### config.mk
export PLATFORM = asap7
export DESIGN_NAME = playlist_sched
export DESIGN_NICKNAME = d
export VERILOG_FILES = /design/src/rtl/playlist_sched.sv
export SDC_FILE = /design/constraint.sdc
export NUM_CORES = 1
export LEC_CHECK = 0
export BUFFER_PORTS_ARGS = -buffer_cell BUFx2_ASAP7_75t_R
export CAP_MARGIN = 0
export CORE_MARGIN = 1.5
export CORE_UTILIZATION = 65
export CORNER = TC
export CTS_BUF_LIST = BUFx16f_ASAP7_75t_R
export CTS_CLUSTER_DIAMETER = 30
export DETAILED_ROUTE_END_ITERATION = 6
export PLACE_DENSITY_LB_ADDON = 0.05
export SLEW_MARGIN = 20
export SYNTH_ARGS = -nofsm -noshare
export SYNTH_HDL_FRONTEND = slang
export SYNTH_SLANG_ARGS = --single-unit
### constraint.sdc
# times in ps, capacitances in fF
create_clock -name CLK -period 838 [get_ports CLK]
set_input_delay 167.6 -clock CLK [delete_from_list [all_inputs] [get_ports CLK]]
set_output_delay 167.6 -clock CLK [all_outputs]
set_load 2 [all_outputs]
### src/rtl/playlist_sched.sv
// Playback scheduler for the buzzer music player: one-hot song ROM select,
// run/pause/restart control, auto-advance with an inter-song gap and repeat modes.
module playlist_sched #(
  parameter int NUM_SONGS      = 3,
  parameter int GAP_CYCLES     = 50000000,
  parameter int RESTART_CYCLES = 4
) (
  input  logic                         CLK,
  input  logic                         RST,
  input  logic                         btn_play,
  input  logic                         btn_next,
  input  logic                         btn_prev,
  input  logic                         song_done,
  input  logic [1:0]                   repeat_mode,
  output logic [NUM_SONGS-1:0]         song_sel,
  output logic [$clog2(NUM_SONGS)-1:0] song_idx,
  output logic                         play_en,
  output logic                         song_rstn,
  output logic [2:0]                   state
);

  localparam int IW    = $clog2(NUM_SONGS);
  localparam int CMAX  = (GAP_CYCLES > RESTART_CYCLES) ? GAP_CYCLES : RESTART_CYCLES;
  localparam int CW    = $clog2(CMAX + 1);

  typedef enum logic [2:0] {
    S_IDLE    = 3'd0,
    S_RESTART = 3'd1,
    S_PLAY    = 3'd2,
    S_PAUSE   = 3'd3,
    S_GAP     = 3'd4
  } state_t;

  state_t               r_state;
  logic [IW-1:0]        r_idx;
  logic [CW-1:0]        r_cnt;
  logic [NUM_SONGS-1:0] r_sel;
  logic                 r_play_en;
  logic                 r_rstn;

  state_t               w_nstate;
  logic [IW-1:0]        w_nidx;
  logic                 w_reload;

  function automatic logic [IW-1:0] f_inc(input logic [IW-1:0] idx);
    f_inc = (idx == IW'(NUM_SONGS - 1)) ? {IW{1'b0}} : idx + {{(IW-1){1'b0}}, 1'b1};
  endfunction

  function automatic logic [IW-1:0] f_dec(input logic [IW-1:0] idx);
    f_dec = (idx == {IW{1'b0}}) ? IW'(NUM_SONGS - 1) : idx - {{(IW-1){1'b0}}, 1'b1};
  endfunction

  // Next-state / next-index decision; the if/else chains encode play > next > prev > done.
  always_comb begin
    w_nstate = r_state;
    w_nidx   = r_idx;
    w_reload = 1'b0;
    case (r_state)
      S_IDLE: begin
        if (btn_play) begin
          w_nstate = S_RESTART;
          w_reload = 1'b1;
        end else if (btn_next) begin
          w_nidx = f_inc(r_idx);
        end else if (btn_prev) begin
          w_nidx = f_dec(r_idx);
        end else begin
          w_nstate = S_IDLE;
        end
      end
      S_RESTART: begin
        w_reload = 1'b1;
        if (btn_play) begin
          w_nstate = S_IDLE;
        end else if (btn_next) begin
          w_nidx = f_inc(r_idx);
        end else if (btn_prev) begin
          w_nidx = f_dec(r_idx);
        end else if (r_cnt == CW'(RESTART_CYCLES - 1)) begin
          w_nstate = S_PLAY;
        end else begin
          w_reload = 1'b0;
        end
      end
      S_PLAY, S_PAUSE: begin
        w_reload = 1'b1;
        if (btn_play) begin
          w_nstate = (r_state == S_PLAY) ? S_PAUSE : S_PLAY;
        end else if (btn_next) begin
          w_nidx   = f_inc(r_idx);
          w_nstate = S_RESTART;
        end else if (btn_prev) begin
          w_nidx   = f_dec(r_idx);
          w_nstate = S_RESTART;
        end else if (song_done && r_state == S_PLAY) begin
          w_nstate = S_GAP;
        end else begin
          w_reload = 1'b0;
        end
      end
      S_GAP: begin
        w_reload = 1'b1;
        if (btn_play) begin
          w_nstate = S_IDLE;
        end else if (btn_next) begin
          w_nidx   = f_inc(r_idx);
          w_nstate = S_RESTART;
        end else if (btn_prev) begin
          w_nidx   = f_dec(r_idx);
          w_nstate = S_RESTART;
        end else if (r_cnt == CW'(GAP_CYCLES - 1)) begin
          // repeat_mode only matters on this expiry cycle
          case (repeat_mode)
            2'd1: begin
              w_nidx   = f_inc(r_idx);
              w_nstate = S_RESTART;
            end
            2'd2: begin
              w_nstate = S_RESTART;
            end
            default: begin
              w_nidx   = f_inc(r_idx);
              w_nstate = (r_idx == IW'(NUM_SONGS - 1)) ? S_IDLE : S_RESTART;
            end
          endcase
        end else begin
          w_reload = 1'b0;
        end
      end
      default: begin
        w_nstate = S_IDLE;
        w_nidx   = {IW{1'b0}};
        w_reload = 1'b1;
      end
    endcase
  end

  // State, index, saturating counter and registered outputs decoded from the next state.
  always_ff @(posedge CLK or negedge RST) begin
    if (!RST) begin
      r_state   <= S_IDLE;
      r_idx     <= {IW{1'b0}};
      r_cnt     <= {CW{1'b0}};
      r_sel     <= {{(NUM_SONGS-1){1'b0}}, 1'b1};
      r_play_en <= 1'b0;
      r_rstn    <= 1'b0;
    end else begin
      r_state   <= w_nstate;
      r_idx     <= w_nidx;
      r_sel     <= {{(NUM_SONGS-1){1'b0}}, 1'b1} << w_nidx;
      r_play_en <= (w_nstate == S_PLAY);
      r_rstn    <= (w_nstate == S_PLAY) || (w_nstate == S_PAUSE);
      if (w_reload) begin
        r_cnt <= {CW{1'b0}};
      end else if (r_cnt != {CW{1'b1}}) begin
        r_cnt <= r_cnt + {{(CW-1){1'b0}}, 1'b1};
      end else begin
        r_cnt <= r_cnt;
      end
    end
  end

  assign state     = r_state;
  assign song_idx  = r_idx;
  assign song_sel  = r_sel;
  assign play_en   = r_play_en;
  assign song_rstn = r_rstn;

endmodule

==> flow_metrics.py, run 1 <==
metrics = {
    "die": {
        "die_w_um": 10.2,
        "die_area_um2": 104,
        "die_y_um": 10.2,
        "core_area_um2": 50.0,
        "num_io_pins": 18,
        "rows": 26,
        "start_util_pct": 67.1,
    },
    "routing": {
        "routed_wl_um": 607,
        "drc": 0,
        "first_iter_violations": 56,
        "wire_per_inst_um": 1.75,
        "dr.pass1.iters": 3,
        "vias": 2520,
        "via_per_inst": 7.26,
        "final_antenna_net_count": 0,
    },
    "cts": {
        "clock-sinks": 35,
        "cts.reportedPaths.clkPinSlew_ps": 9,
        "holdBufCountCts": 0,
        "numCtsBuffers": 5,
        "cts_htree_levels": 2,
        "cts_root_buf": "BUFx16f",
        "cts_tree": "done",
        "insertion_delay_ps": 40,
        "ctsLongestPathBuffers": 2,
        "cts_repair_resize_count": 0,
        "cts_setup_buffers": 0,
    },
    "worst_setup_path": {
        "critPathArrivalTime_ps": 474,
        "endpoint_kind": "register",
        "start_kind": "register",
        "critPathRequiredTime_ps": 858,
        "r2r_slack_ps": 385,
        "cp_max_fo": 21,
        "worstSetupPathType": "reg -> reg",
    },
    "sta": {
        "timing.fmax_mhz": 2210,
        "worstMarginPinSlew_ps": 160,
        "layout_setup_ws_ps": 385,
        "hold_violations": 0,
        "slew_headroom_pct": 50.1,
        "rsz0062_at_grt": "no",
        "fin_crit_ps": 453,
        "finalSetupViolations": 0,
        "fin_tns_setup_ps": 0,
        "drv_slew": 0,
        "fin_skew_ps": 2.29,
        "fin_crit_sh_pct": 54.1,
    },
    "synth": {
        "yosysUniqueCellTypes": 33,
        "seq_area_frac_synth_pct": 39.5,
        "avgSynthCellArea_um2": 0.134,
        "syn_area_um2": 33.6,
        "yosysWarnings": 1,
        "synth-seq-cells": 35,
        "postSynthCellCount": 250,
    },
    "layout": {
        "fill_cells": 263,
        "stdcell_count": 347,
        "utilization_pct": 76.6,
        "nNetsFinal": 304,
        "areaGrowthSynthToFinish_pct": 14.1,
        "layout-drive-gt1-share_pct": 22.0,
        "n_antenna_cell": 0,
    },
    "place": {
        "pre_cts_slack_ps": 381,
        "dp_cells": 341,
        "gp_congestion": 0.544,
        "port_buffers": 17,
        "hpwl_um": 444,
    },
    "global_route": {
        "gr-usage-all-layers_pct": 7.58,
        "grt_max_degree": 36,
        "grt_pass1_wl_mm": 1.02,
        "grt_pass1_vias": 2270,
        "grt-ovfl-total": 0,
    },
    "hold_path": {
        "hp-class": "reg -> reg",
    },
    "power": {
        "power_leakage_nw": 27.6,
        "power_density_nw_per_um2": 3050,
        "ir_worst_vdd_mv": 1.57,
        "report.power.total_w": 0.000117,
    },
    "job": {
        "cap_violations": 0,
    },
    "status": {
        "status": "finished clean",
    },
}
[critical path, stage by stage, from the launching register on]
cell	delay, ps
DFFASRHQNx1	76
OR5x1	68
OR3x2	51
OR3x2	48
OR3x1	38
AOI21x1	76
OR3x1	42
OA211x2	29
[where the power goes]
group | switching (W) | total, W | internal [W]
registers | 0.00000287 | 0.0000356 | 0.0000327
logic | 0.0000123 | 0.0000211 | 0.00000878
clock network | 0.0000187 | 0.0000600 | 0.0000413
total | 0.0000338 | 0.000117 | 0.0000828
[registers in the layout (all words and copies together), names as in the netlist]
| signal | cells |
|---|---|
| r_cnt | 26 |
| play_en | 1 |
| song_idx | 2 |
| song_sel | 3 |
| state | 3 |
[stage by stage]
| stage | hold WS (ps) | area (µm²) |
|---|---|---|
| final | 71.0 | 38.3 |
| after global routing | 73.5 | 38.3 |
| after CTS | 69.2 | 38.3 |
| after detailed placement | 69.1 | 36.7 |
| after global placement | 69.9 | 36.7 |
| after floorplan | 64.3 | 35.1 |
[metal layers]
| metal | up-vias | track usage, % | wire, µm |
|---|---|---|---|
| M7 | - | 0 | 0 |
| M6 | 0 | 0 | 0 |
| M5 | 0 | 1.12 | 5 |
| M4 | 9 | 1.84 | 65 |
| M3 | 192 | 16.3 | 314 |
| M2 | 1374 | 17.2 | 222 |
| M1 | 945 | - | - |
[path summary, 6_finish.rpt]
kind	start	end	cells after the start
max in group asynchronous	RST	song_sel[0]$_DFF_PN1_	1
worst max-delay path	r_cnt[0]$_DFFE_PN0P_	r_cnt[20]$_DFFE_PN0P_	7
worst max register to register	r_cnt[0]$_DFFE_PN0P_	r_cnt[20]$_DFFE_PN0P_	7
worst min register to register	r_cnt[15]$_DFFE_PN0P_	r_cnt[15]$_DFFE_PN0P_	1
worst min-delay path	r_cnt[15]$_DFFE_PN0P_	r_cnt[15]$_DFFE_PN0P_	1
min in group asynchronous	RST	song_sel[2]$_DFF_PN0_	1
[layout make-up]
type	instances	area, µm²	area share, %
tie	35	1.53	4.00
sequential	35	13.3	34.6
tap	52	1.52	3.96
clock inverter	1	0.0437	0.114
timing repair buffer	17	1.24	3.23
multi-input combinational	171	17.8	46.3
clock buffer	5	1.60	4.19
inverter	31	1.36	3.54
[Yosys cell counts]
| cell type | count | area [µm²] |
|---|---|---|
| AND2x2 | 8 | 0.700 |
| AND3x1 | 11 | 0.962 |
| AND3x2 | 1 | 0.102 |
| AND4x1 | 12 | 1.22 |
| AND5x1 | 3 | 0.350 |
| AO211x2 | 1 | 0.233 |
| AO21x1 | 18 | 1.57 |
| AO31x2 | 1 | 0.233 |
| AOI211x1 | 6 | 1.05 |
| AOI21x1 | 7 | 0.816 |
| AOI221x1 | 1 | 0.204 |
| AOI22x1 | 1 | 0.146 |
| BUFx12f | 1 | 0.262 |
| BUFx2 | 9 | 0.656 |
| BUFx3 | 1 | 0.0875 |
| BUFx6f | 1 | 0.146 |
| DFFASRHQNx1 | 35 | 13.3 |
| INVx1 | 31 | 1.36 |
| MAJx2 | 1 | 0.131 |
| NAND2x1 | 8 | 0.700 |
| NOR2x1 | 16 | 1.40 |
| NOR3x1 | 3 | 0.481 |
| OA211x2 | 6 | 0.700 |
| OA21x2 | 12 | 1.22 |
| OAI21x1 | 6 | 0.700 |
| OAI22x1 | 1 | 0.146 |
| OR2x2 | 9 | 0.787 |
| OR3x1 | 18 | 1.57 |
| OR3x2 | 2 | 0.204 |
| OR4x1 | 13 | 1.33 |
| OR5x1 | 4 | 0.467 |
| TIEHIx1 | 1 | 0.0437 |
| XNOR2x2 | 2 | 0.321 |
[cell families (layout without fill, tap and decap cells)]
logic type | Yosys count | after routing | share of synthesized area, %
adders and majority gates | 1 | 1 | 0.391
other | 1 | 35 | 0.130
buffers and inverters | 43 | 54 | 7.47
xor gates and xnor gates | 2 | 2 | 0.955
DFF | 35 | 35 | 39.5
and+or+nand+nor | 108 | 108 | 30.6
AOI/OAI and AO/OA | 60 | 60 | 20.9
[placed cells by master (no fill, tap or decap)]
master	count
OAI22x1	1
AND5x1	3
AOI22x1	1
NAND2x1	8
AO21x1	18
BUFx2	17
OR3x2	2
OA21x2	12
OR5x1	4
OR2x2	9
INVx1	32
AND4x1	12
AOI211x1	6
DFFASRHQNx1	35
TIEHIx1	35
AOI21x1	7
OR3x1	18
AOI221x1	1
NOR3x1	3
AO211x2	1
NOR2x1	16
AND3x2	1
AO31x2	1
OAI21x1	6
AND2x2	8
MAJx2	1
OA211x2	6
OR4x1	13
BUFx16f	5
XNOR2x2	2
AND3x1	11
Power figures use the tool's default switching activity.
==> run 2: changes to the inputs <==
--- a/config.mk
+++ b/config.mk
@@ -8,7 +8,7 @@
 export BUFFER_PORTS_ARGS = -buffer_cell BUFx2_ASAP7_75t_R
 export CAP_MARGIN = 0
 export CORE_MARGIN = 1.5
-export CORE_UTILIZATION = 65
+export CORE_UTILIZATION = 60
 export CORNER = TC
 export CTS_BUF_LIST = BUFx16f_ASAP7_75t_R
 export CTS_CLUSTER_DIAMETER = 30
==> constraint.sdc (replaced) <==
# times in ps, capacitances in fF
create_clock -name CLK -period 440 [get_ports CLK]
set_input_delay 88 -clock CLK [delete_from_list [all_inputs] [get_ports CLK]]
set_output_delay 88 -clock CLK [all_outputs]
set_load 2 [all_outputs]
==> run 2 against run 1 <==
  * Final cell count is 4.3% higher
  * Routed wire length rose by 7.6%
  * Design area rose by 3.1%
  * Utilization is 3.9 points lower
  * Sequential power rose by 88%
  * Largest cell class unchanged
==> flow_metrics.py, run 2 (synthesis gave the netlist of run 1 again) <==
metrics = {
    "place": {
        "gp_congestion": 0.526,
        "hpwl_um": 481,
        "port_buffers": 17,
        "placed_area_um2": 37.7,
        "dp_cells": 354,
    },
    "sta": {
        "hold_violations": 0,
        "fin_tns_setup_ps": 0,
        "fin_crit_sh_pct": 92.7,
        "fin_skew_ps": 2.21,
        "finalSetupViolations": 0,
        "rsz0062_at_grt": "no",
        "fin_crit_ps": 408,
        "slew_headroom_pct": 51.6,
        "drv_slew": 0,
        "worstMarginPinSlew_ps": 155,
        "timing.fmax_mhz": 2450,
    },
    "worst_setup_path": {
        "r2r_cells": 8,
        "crit_chain": "OR3x1 > OR5x1 > OR3x2 > OR3x1 > AO21x1 > BUFx6f > AO21x1 > OA211x2",
        "critPathRequiredTime_ps": 474,
        "r2r-start": "r_cnt[15]$_DFFE_PN0P_",
        "r2r_end": "r_cnt[20]$_DFFE_PN0P_",
        "start_kind": "register",
        "slowest_stage": "DFFASRHQNx1",
        "cp_top_family": "simple AND/OR/NAND/NOR gates",
        "crit_buf_inv": 1,
        "cp.depth": 8,
        "endpoint_kind": "register",
        "worstSetupPathType": "reg -> reg",
        "r2r_slack_ps": 32,
        "critPathArrivalTime_ps": 442,
        "worstSetupEndpoint": "r_cnt[20]$_DFFE_PN0P_",
        "cpPeakStageDelay_ps": 76,
        "startpoint": "r_cnt[15]$_DFFE_PN0P_",
        "cp_max_fo": 12,
    },
    "cts": {
        "cts_tree": "done",
        "clock-sinks": 35,
        "cts_setup_buffers": 0,
        "cts.reportedPaths.clkPinSlew_ps": 10,
        "cts_root_buf": "BUFx16f",
        "cts_htree_levels": 2,
        "numCtsBuffers": 5,
        "cts_repair_resize_count": 0,
        "ctsLongestPathBuffers": 2,
        "holdBufCountCts": 0,
        "insertion_delay_ps": 40,
    },
    "job": {
        "cap_violations": 0,
    },
    "global_route": {
        "grt-ovfl-total": 0,
        "gr-usage-all-layers_pct": 7.54,
        "grt_max_degree": 36,
        "grt_pass1_vias": 2351,
        "grt_pass1_wl_mm": 1.09,
    },
    "power": {
        "pwr-share-seq_pct": 29.4,
        "p_comb_share_pct": 18.4,
        "power_density_nw_per_um2": 5770,
        "ir_worst_vdd_mv": 2.01,
        "p_sw_share_pct": 30.1,
        "p_switching_w": 0.0000686,
        "p_int_w": 0.000159,
        "power_leakage_nw": 30.1,
        "clkPwrFrac_pct": 52.2,
    },
    "die": {
        "die_area_um2": 110,
        "die_w_um": 10.5,
        "core_area_um2": 54.3,
        "rows": 27,
        "start_util_pct": 61.8,
        "die_y_um": 10.5,
        "num_io_pins": 18,
    },
    "routing": {
        "first_iter_violations": 81,
        "via_per_inst": 7.12,
        "wl_m2_um": 247,
        "dr.pass1.iters": 3,
        "final_antenna_net_count": 0,
        "wl_m3_um": 335,
        "routed_wl_um": 653,
        "wl_m4_um": 60,
        "wire_per_inst_um": 1.80,
        "drc": 0,
        "vias": 2577,
        "highest_layer": "M5",
    },
    "layout": {
        "layout-drive-gt1-share_pct": 25.0,
        "ff_latch_area_um2": 13.3,
        "largest_reg_flops": 26,
        "n_antenna_cell": 0,
        "nNetsFinal": 315,
        "final_cell_mix": "35 x DFFASRHQNx1, 35 x TIEHIx1, 33 x INVx1, 18 x AO21x1, 18 x OR3x1",
        "stdcell_area_um2": 39.5,
        "stdcell_count": 362,
        "areaGrowthSynthToFinish_pct": 17.6,
        "top_register": "r_cnt",
        "multiInputGateArea_um2": 17.8,
        "fill_cells": 281,
    },
    "hold_path": {
        "holdPathStages": 1,
        "hp-class": "reg -> reg",
        "hp-start": "r_cnt[15]$_DFFE_PN0P_",
    },
    "status": {
        "status": "finished clean",
    },
}
## run 2: layout make-up
type | instances | share of cell area [%]
tie | 35 | 3.88
tap | 54 | 3.99
inverter | 31 | 3.43
clock inverter | 3 | 0.369
multi-input combinational | 171 | 45.0
sequential | 35 | 33.6
clock buffer | 5 | 4.06
timing repair buffer | 28 | 5.72
## run 2: per-layer routing
metal,up-vias,global-route usage [%]
M3,169,16.0
M7,-,0
M6,0,0
M4,14,1.97
M5,0,1.89
M2,1425,16.7
M1,969,-
## run 2: how the worst min path moves through the flow
stage	endpoint	slack (ps)
floorplan	song_sel[0]$_DFF_PN1_	61
global placement	r_cnt[15]$_DFFE_PN0P_	67
detailed placement	r_cnt[15]$_DFFE_PN0P_	71
CTS	r_cnt[15]$_DFFE_PN0P_	71
global route	r_cnt[15]$_DFFE_PN0P_	74
finish	r_cnt[15]$_DFFE_PN0P_	72
## run 2: power by group through the flow
stage	clock network, W	registers, W	logic, W
3_3_place_gp	0	0.0000681	0.0000415
4_1_cts	0.000120	0.0000671	0.0000420
6_report	0.000119	0.0000671	0.0000420
2_1_floorplan	0	0.0000663	0.0000330
5_1_grt	0.000123	0.0000675	0.0000443
3_5_place_dp	0	0.0000681	0.0000419
## run 2: per-stage QoR
stage	total power [W]	utilization, %	hold WS (ps)	setup slack, ps
after floorplan	0.0000993	-	61.3	47.7
after detailed placement	0.000110	69.5	71.2	35.3
final	0.000228	72.7	72.5	32.1
after global routing	0.000234	72.7	73.7	23.9
after global placement	0.000110	69.5	67.5	43.7
after CTS	0.000229	72.7	70.9	35.6
## run 2: worst reg2reg max path, stage by stage, from the launching register on
cell	delay, ps
DFFASRHQNx1	76
OR3x1	44
OR5x1	59
OR3x2	48
OR3x1	38
AO21x1	45
BUFx6f	34
AO21x1	25
OA211x2	34
==> run 3: changes to the inputs <==
--- a/config.mk
+++ b/config.mk
@@ -5,7 +5,7 @@
 export SDC_FILE = /design/constraint.sdc
 export NUM_CORES = 1
 export LEC_CHECK = 0
-export BUFFER_PORTS_ARGS = -buffer_cell BUFx2_ASAP7_75t_R
+export BUFFER_PORTS_ARGS = -buffer_cell BUFx3_ASAP7_75t_R
 export CAP_MARGIN = 0
 export CORE_MARGIN = 1.5
 export CORE_UTILIZATION = 60
==> run 3 against run 2 <==
  * Design area is 1.4% higher
  * Utilization is 0.99 points higher
  * Clock power hardly changed
  * Largest power group unchanged
  * Highest routed layer unchanged
==> flow_metrics.py, run 3 (synthesis gave the netlist of run 1 again) <==
metrics = {
    "place": {
        "port_buffers": 17,
        "gp_congestion": 0.520,
        "hpwl_um": 476,
        "dp_cells": 358,
    },
    "global_route": {
        "grt_pass1_wl_mm": 1.10,
        "grt_pass1_vias": 2406,
        "gr-usage-all-layers_pct": 7.47,
        "grt-ovfl-total": 0,
        "grt_max_degree": 36,
    },
    "cts": {
        "insertion_delay_ps": 40,
        "numCtsBuffers": 5,
        "cts_setup_buffers": 0,
        "clock-sinks": 35,
        "cts_htree_levels": 2,
        "holdBufCountCts": 0,
        "cts_repair_resize_count": 0,
        "cts_tree": "done",
        "cts.reportedPaths.clkPinSlew_ps": 10,
        "ctsLongestPathBuffers": 2,
        "cts_root_buf": "BUFx16f",
    },
    "layout": {
        "areaGrowthSynthToFinish_pct": 19.2,
        "layout-drive-gt1-share_pct": 26.0,
        "largest_reg_flops": 26,
        "top_register": "r_cnt",
        "fill_cells": 316,
        "nNetsFinal": 319,
        "n_antenna_cell": 0,
        "final_cell_mix": "35 x DFFASRHQNx1, 35 x TIEHIx1, 33 x INVx1, 32 x BUFx3",
        "stdcell_count": 366,
    },
    "sta": {
        "fin_skew_ps": 2.28,
        "timing.fmax_mhz": 2400,
        "hold_violations": 0,
        "fin_crit_sh_pct": 94.7,
        "rsz0062_at_grt": "no",
        "fin_tns_setup_ps": 0,
        "finalSetupViolations": 0,
        "drv_slew": 0,
        "slew_headroom_pct": 56.6,
        "worstMarginPinSlew_ps": 139,
        "fin_crit_ps": 417,
    },
    "worst_setup_path": {
        "startpoint": "r_cnt[6]$_DFFE_PN0P_",
        "r2r_end": "r_cnt[5]$_DFFE_PN0P_",
        "endpoint_kind": "register",
        "cp_max_fo": 17,
        "start_kind": "register",
        "r2r_cells": 7,
        "critPathArrivalTime_ps": 449,
        "r2r_slack_ps": 23,
        "r2r-start": "r_cnt[6]$_DFFE_PN0P_",
        "worstSetupEndpoint": "r_cnt[5]$_DFFE_PN0P_",
        "critPathRequiredTime_ps": 472,
        "worstSetupPathType": "reg -> reg",
    },
    "routing": {
        "drc": 0,
        "vias": 2589,
        "final_antenna_net_count": 0,
        "via_per_inst": 7.07,
        "wire_per_inst_um": 1.78,
        "wl_m4_um": 60,
        "wl_m3_um": 338,
        "wl_m2_um": 243,
        "dr.pass1.iters": 4,
        "first_iter_violations": 47,
        "routed_wl_um": 650,
    },
    "job": {
        "cap_violations": 0,
    },
    "die": {
        "die_area_um2": 110,
        "core_area_um2": 54.3,
        "die_w_um": 10.5,
        "start_util_pct": 61.8,
        "die_y_um": 10.5,
        "num_io_pins": 18,
        "rows": 27,
    },
    "power": {
        "ir_worst_vdd_mv": 2.82,
        "power_density_nw_per_um2": 5720,
        "power_leakage_nw": 31.5,
    },
    "status": {
        "status": "finished clean",
    },
    "hold_path": {
        "hp-class": "in -> async",
    },
}
[run 3: cell type report]
class | count | area [µm²] | area share [%]
repair buffers | 32 | 2.80 | 6.99
flip-flops and latches | 35 | 13.3 | 33.1
clock inverters | 3 | 0.146 | 0.364
tie cells | 35 | 1.53 | 3.82
inverters | 31 | 1.36 | 3.39
well taps | 54 | 1.57 | 3.93
multi-input cells | 171 | 17.8 | 44.4
clock buffers | 5 | 1.60 | 4.01
[run 3: through the flow]
stage	total power, W	setup WS, ps	hold slack, ps	cell area [µm²]	utilization (%)
2_1_floorplan	0.0000993	47.7	61.3	35.1	-
3_3_place_gp	0.000111	32.7	77.2	38.3	70.5
3_5_place_dp	0.000112	26.7	76.4	38.3	70.5
4_1_cts	0.000230	26.3	64.3	40.0	73.7
5_1_grt	0.000236	14.6	65.8	40.0	73.7
6_report	0.000229	23.2	63.6	40.0	73.7
[run 3: routing by layer]
metal	track usage (%)	part of all wire, %	vias to the layer above
M1	-	-	977
M5	1.44	1.4	0
M7	0	0	-
M4	1.86	9.2	13
M3	16.1	52	172
M6	0	0	0
M2	16.7	37	1427
[run 3: report_power, final]
| part | total [W] | switching [W] | internal, W |
|---|---|---|---|
| Combinational | 0.0000439 | 0.0000247 | 0.0000192 |
| Clock | 0.000118 | 0.0000382 | 0.0000796 |
| Sequential | 0.0000672 | 0.00000488 | 0.0000623 |
| Total | 0.000229 | 0.0000678 | 0.000161 |
[run 3: how the worst min path moves through the flow]
stage,from,cells after the start,to,slack (ps)
floorplan,RST,0,song_sel[0]$_DFF_PN1_,61
CTS,RST,1,song_sel[1]$_DFF_PN0_,64
global route,RST,1,song_sel[1]$_DFF_PN0_,66
finish,RST,1,song_sel[1]$_DFF_PN0_,64
detailed placement,r_cnt[17]$_DFFE_PN0P_,2,r_cnt[17]$_DFFE_PN0P_,76
global placement,r_cnt[17]$_DFFE_PN0P_,2,r_cnt[17]$_DFFE_PN0P_,77
[run 3: worst max-delay path: stages (launching register included)]
cell and delay [ps]:
DFFASRHQNx1 73, OR5x1 57, OR3x2 46, OR3x2 47, OR3x1 38, AO21x1 71, AO21x1 40, OA211x2 35
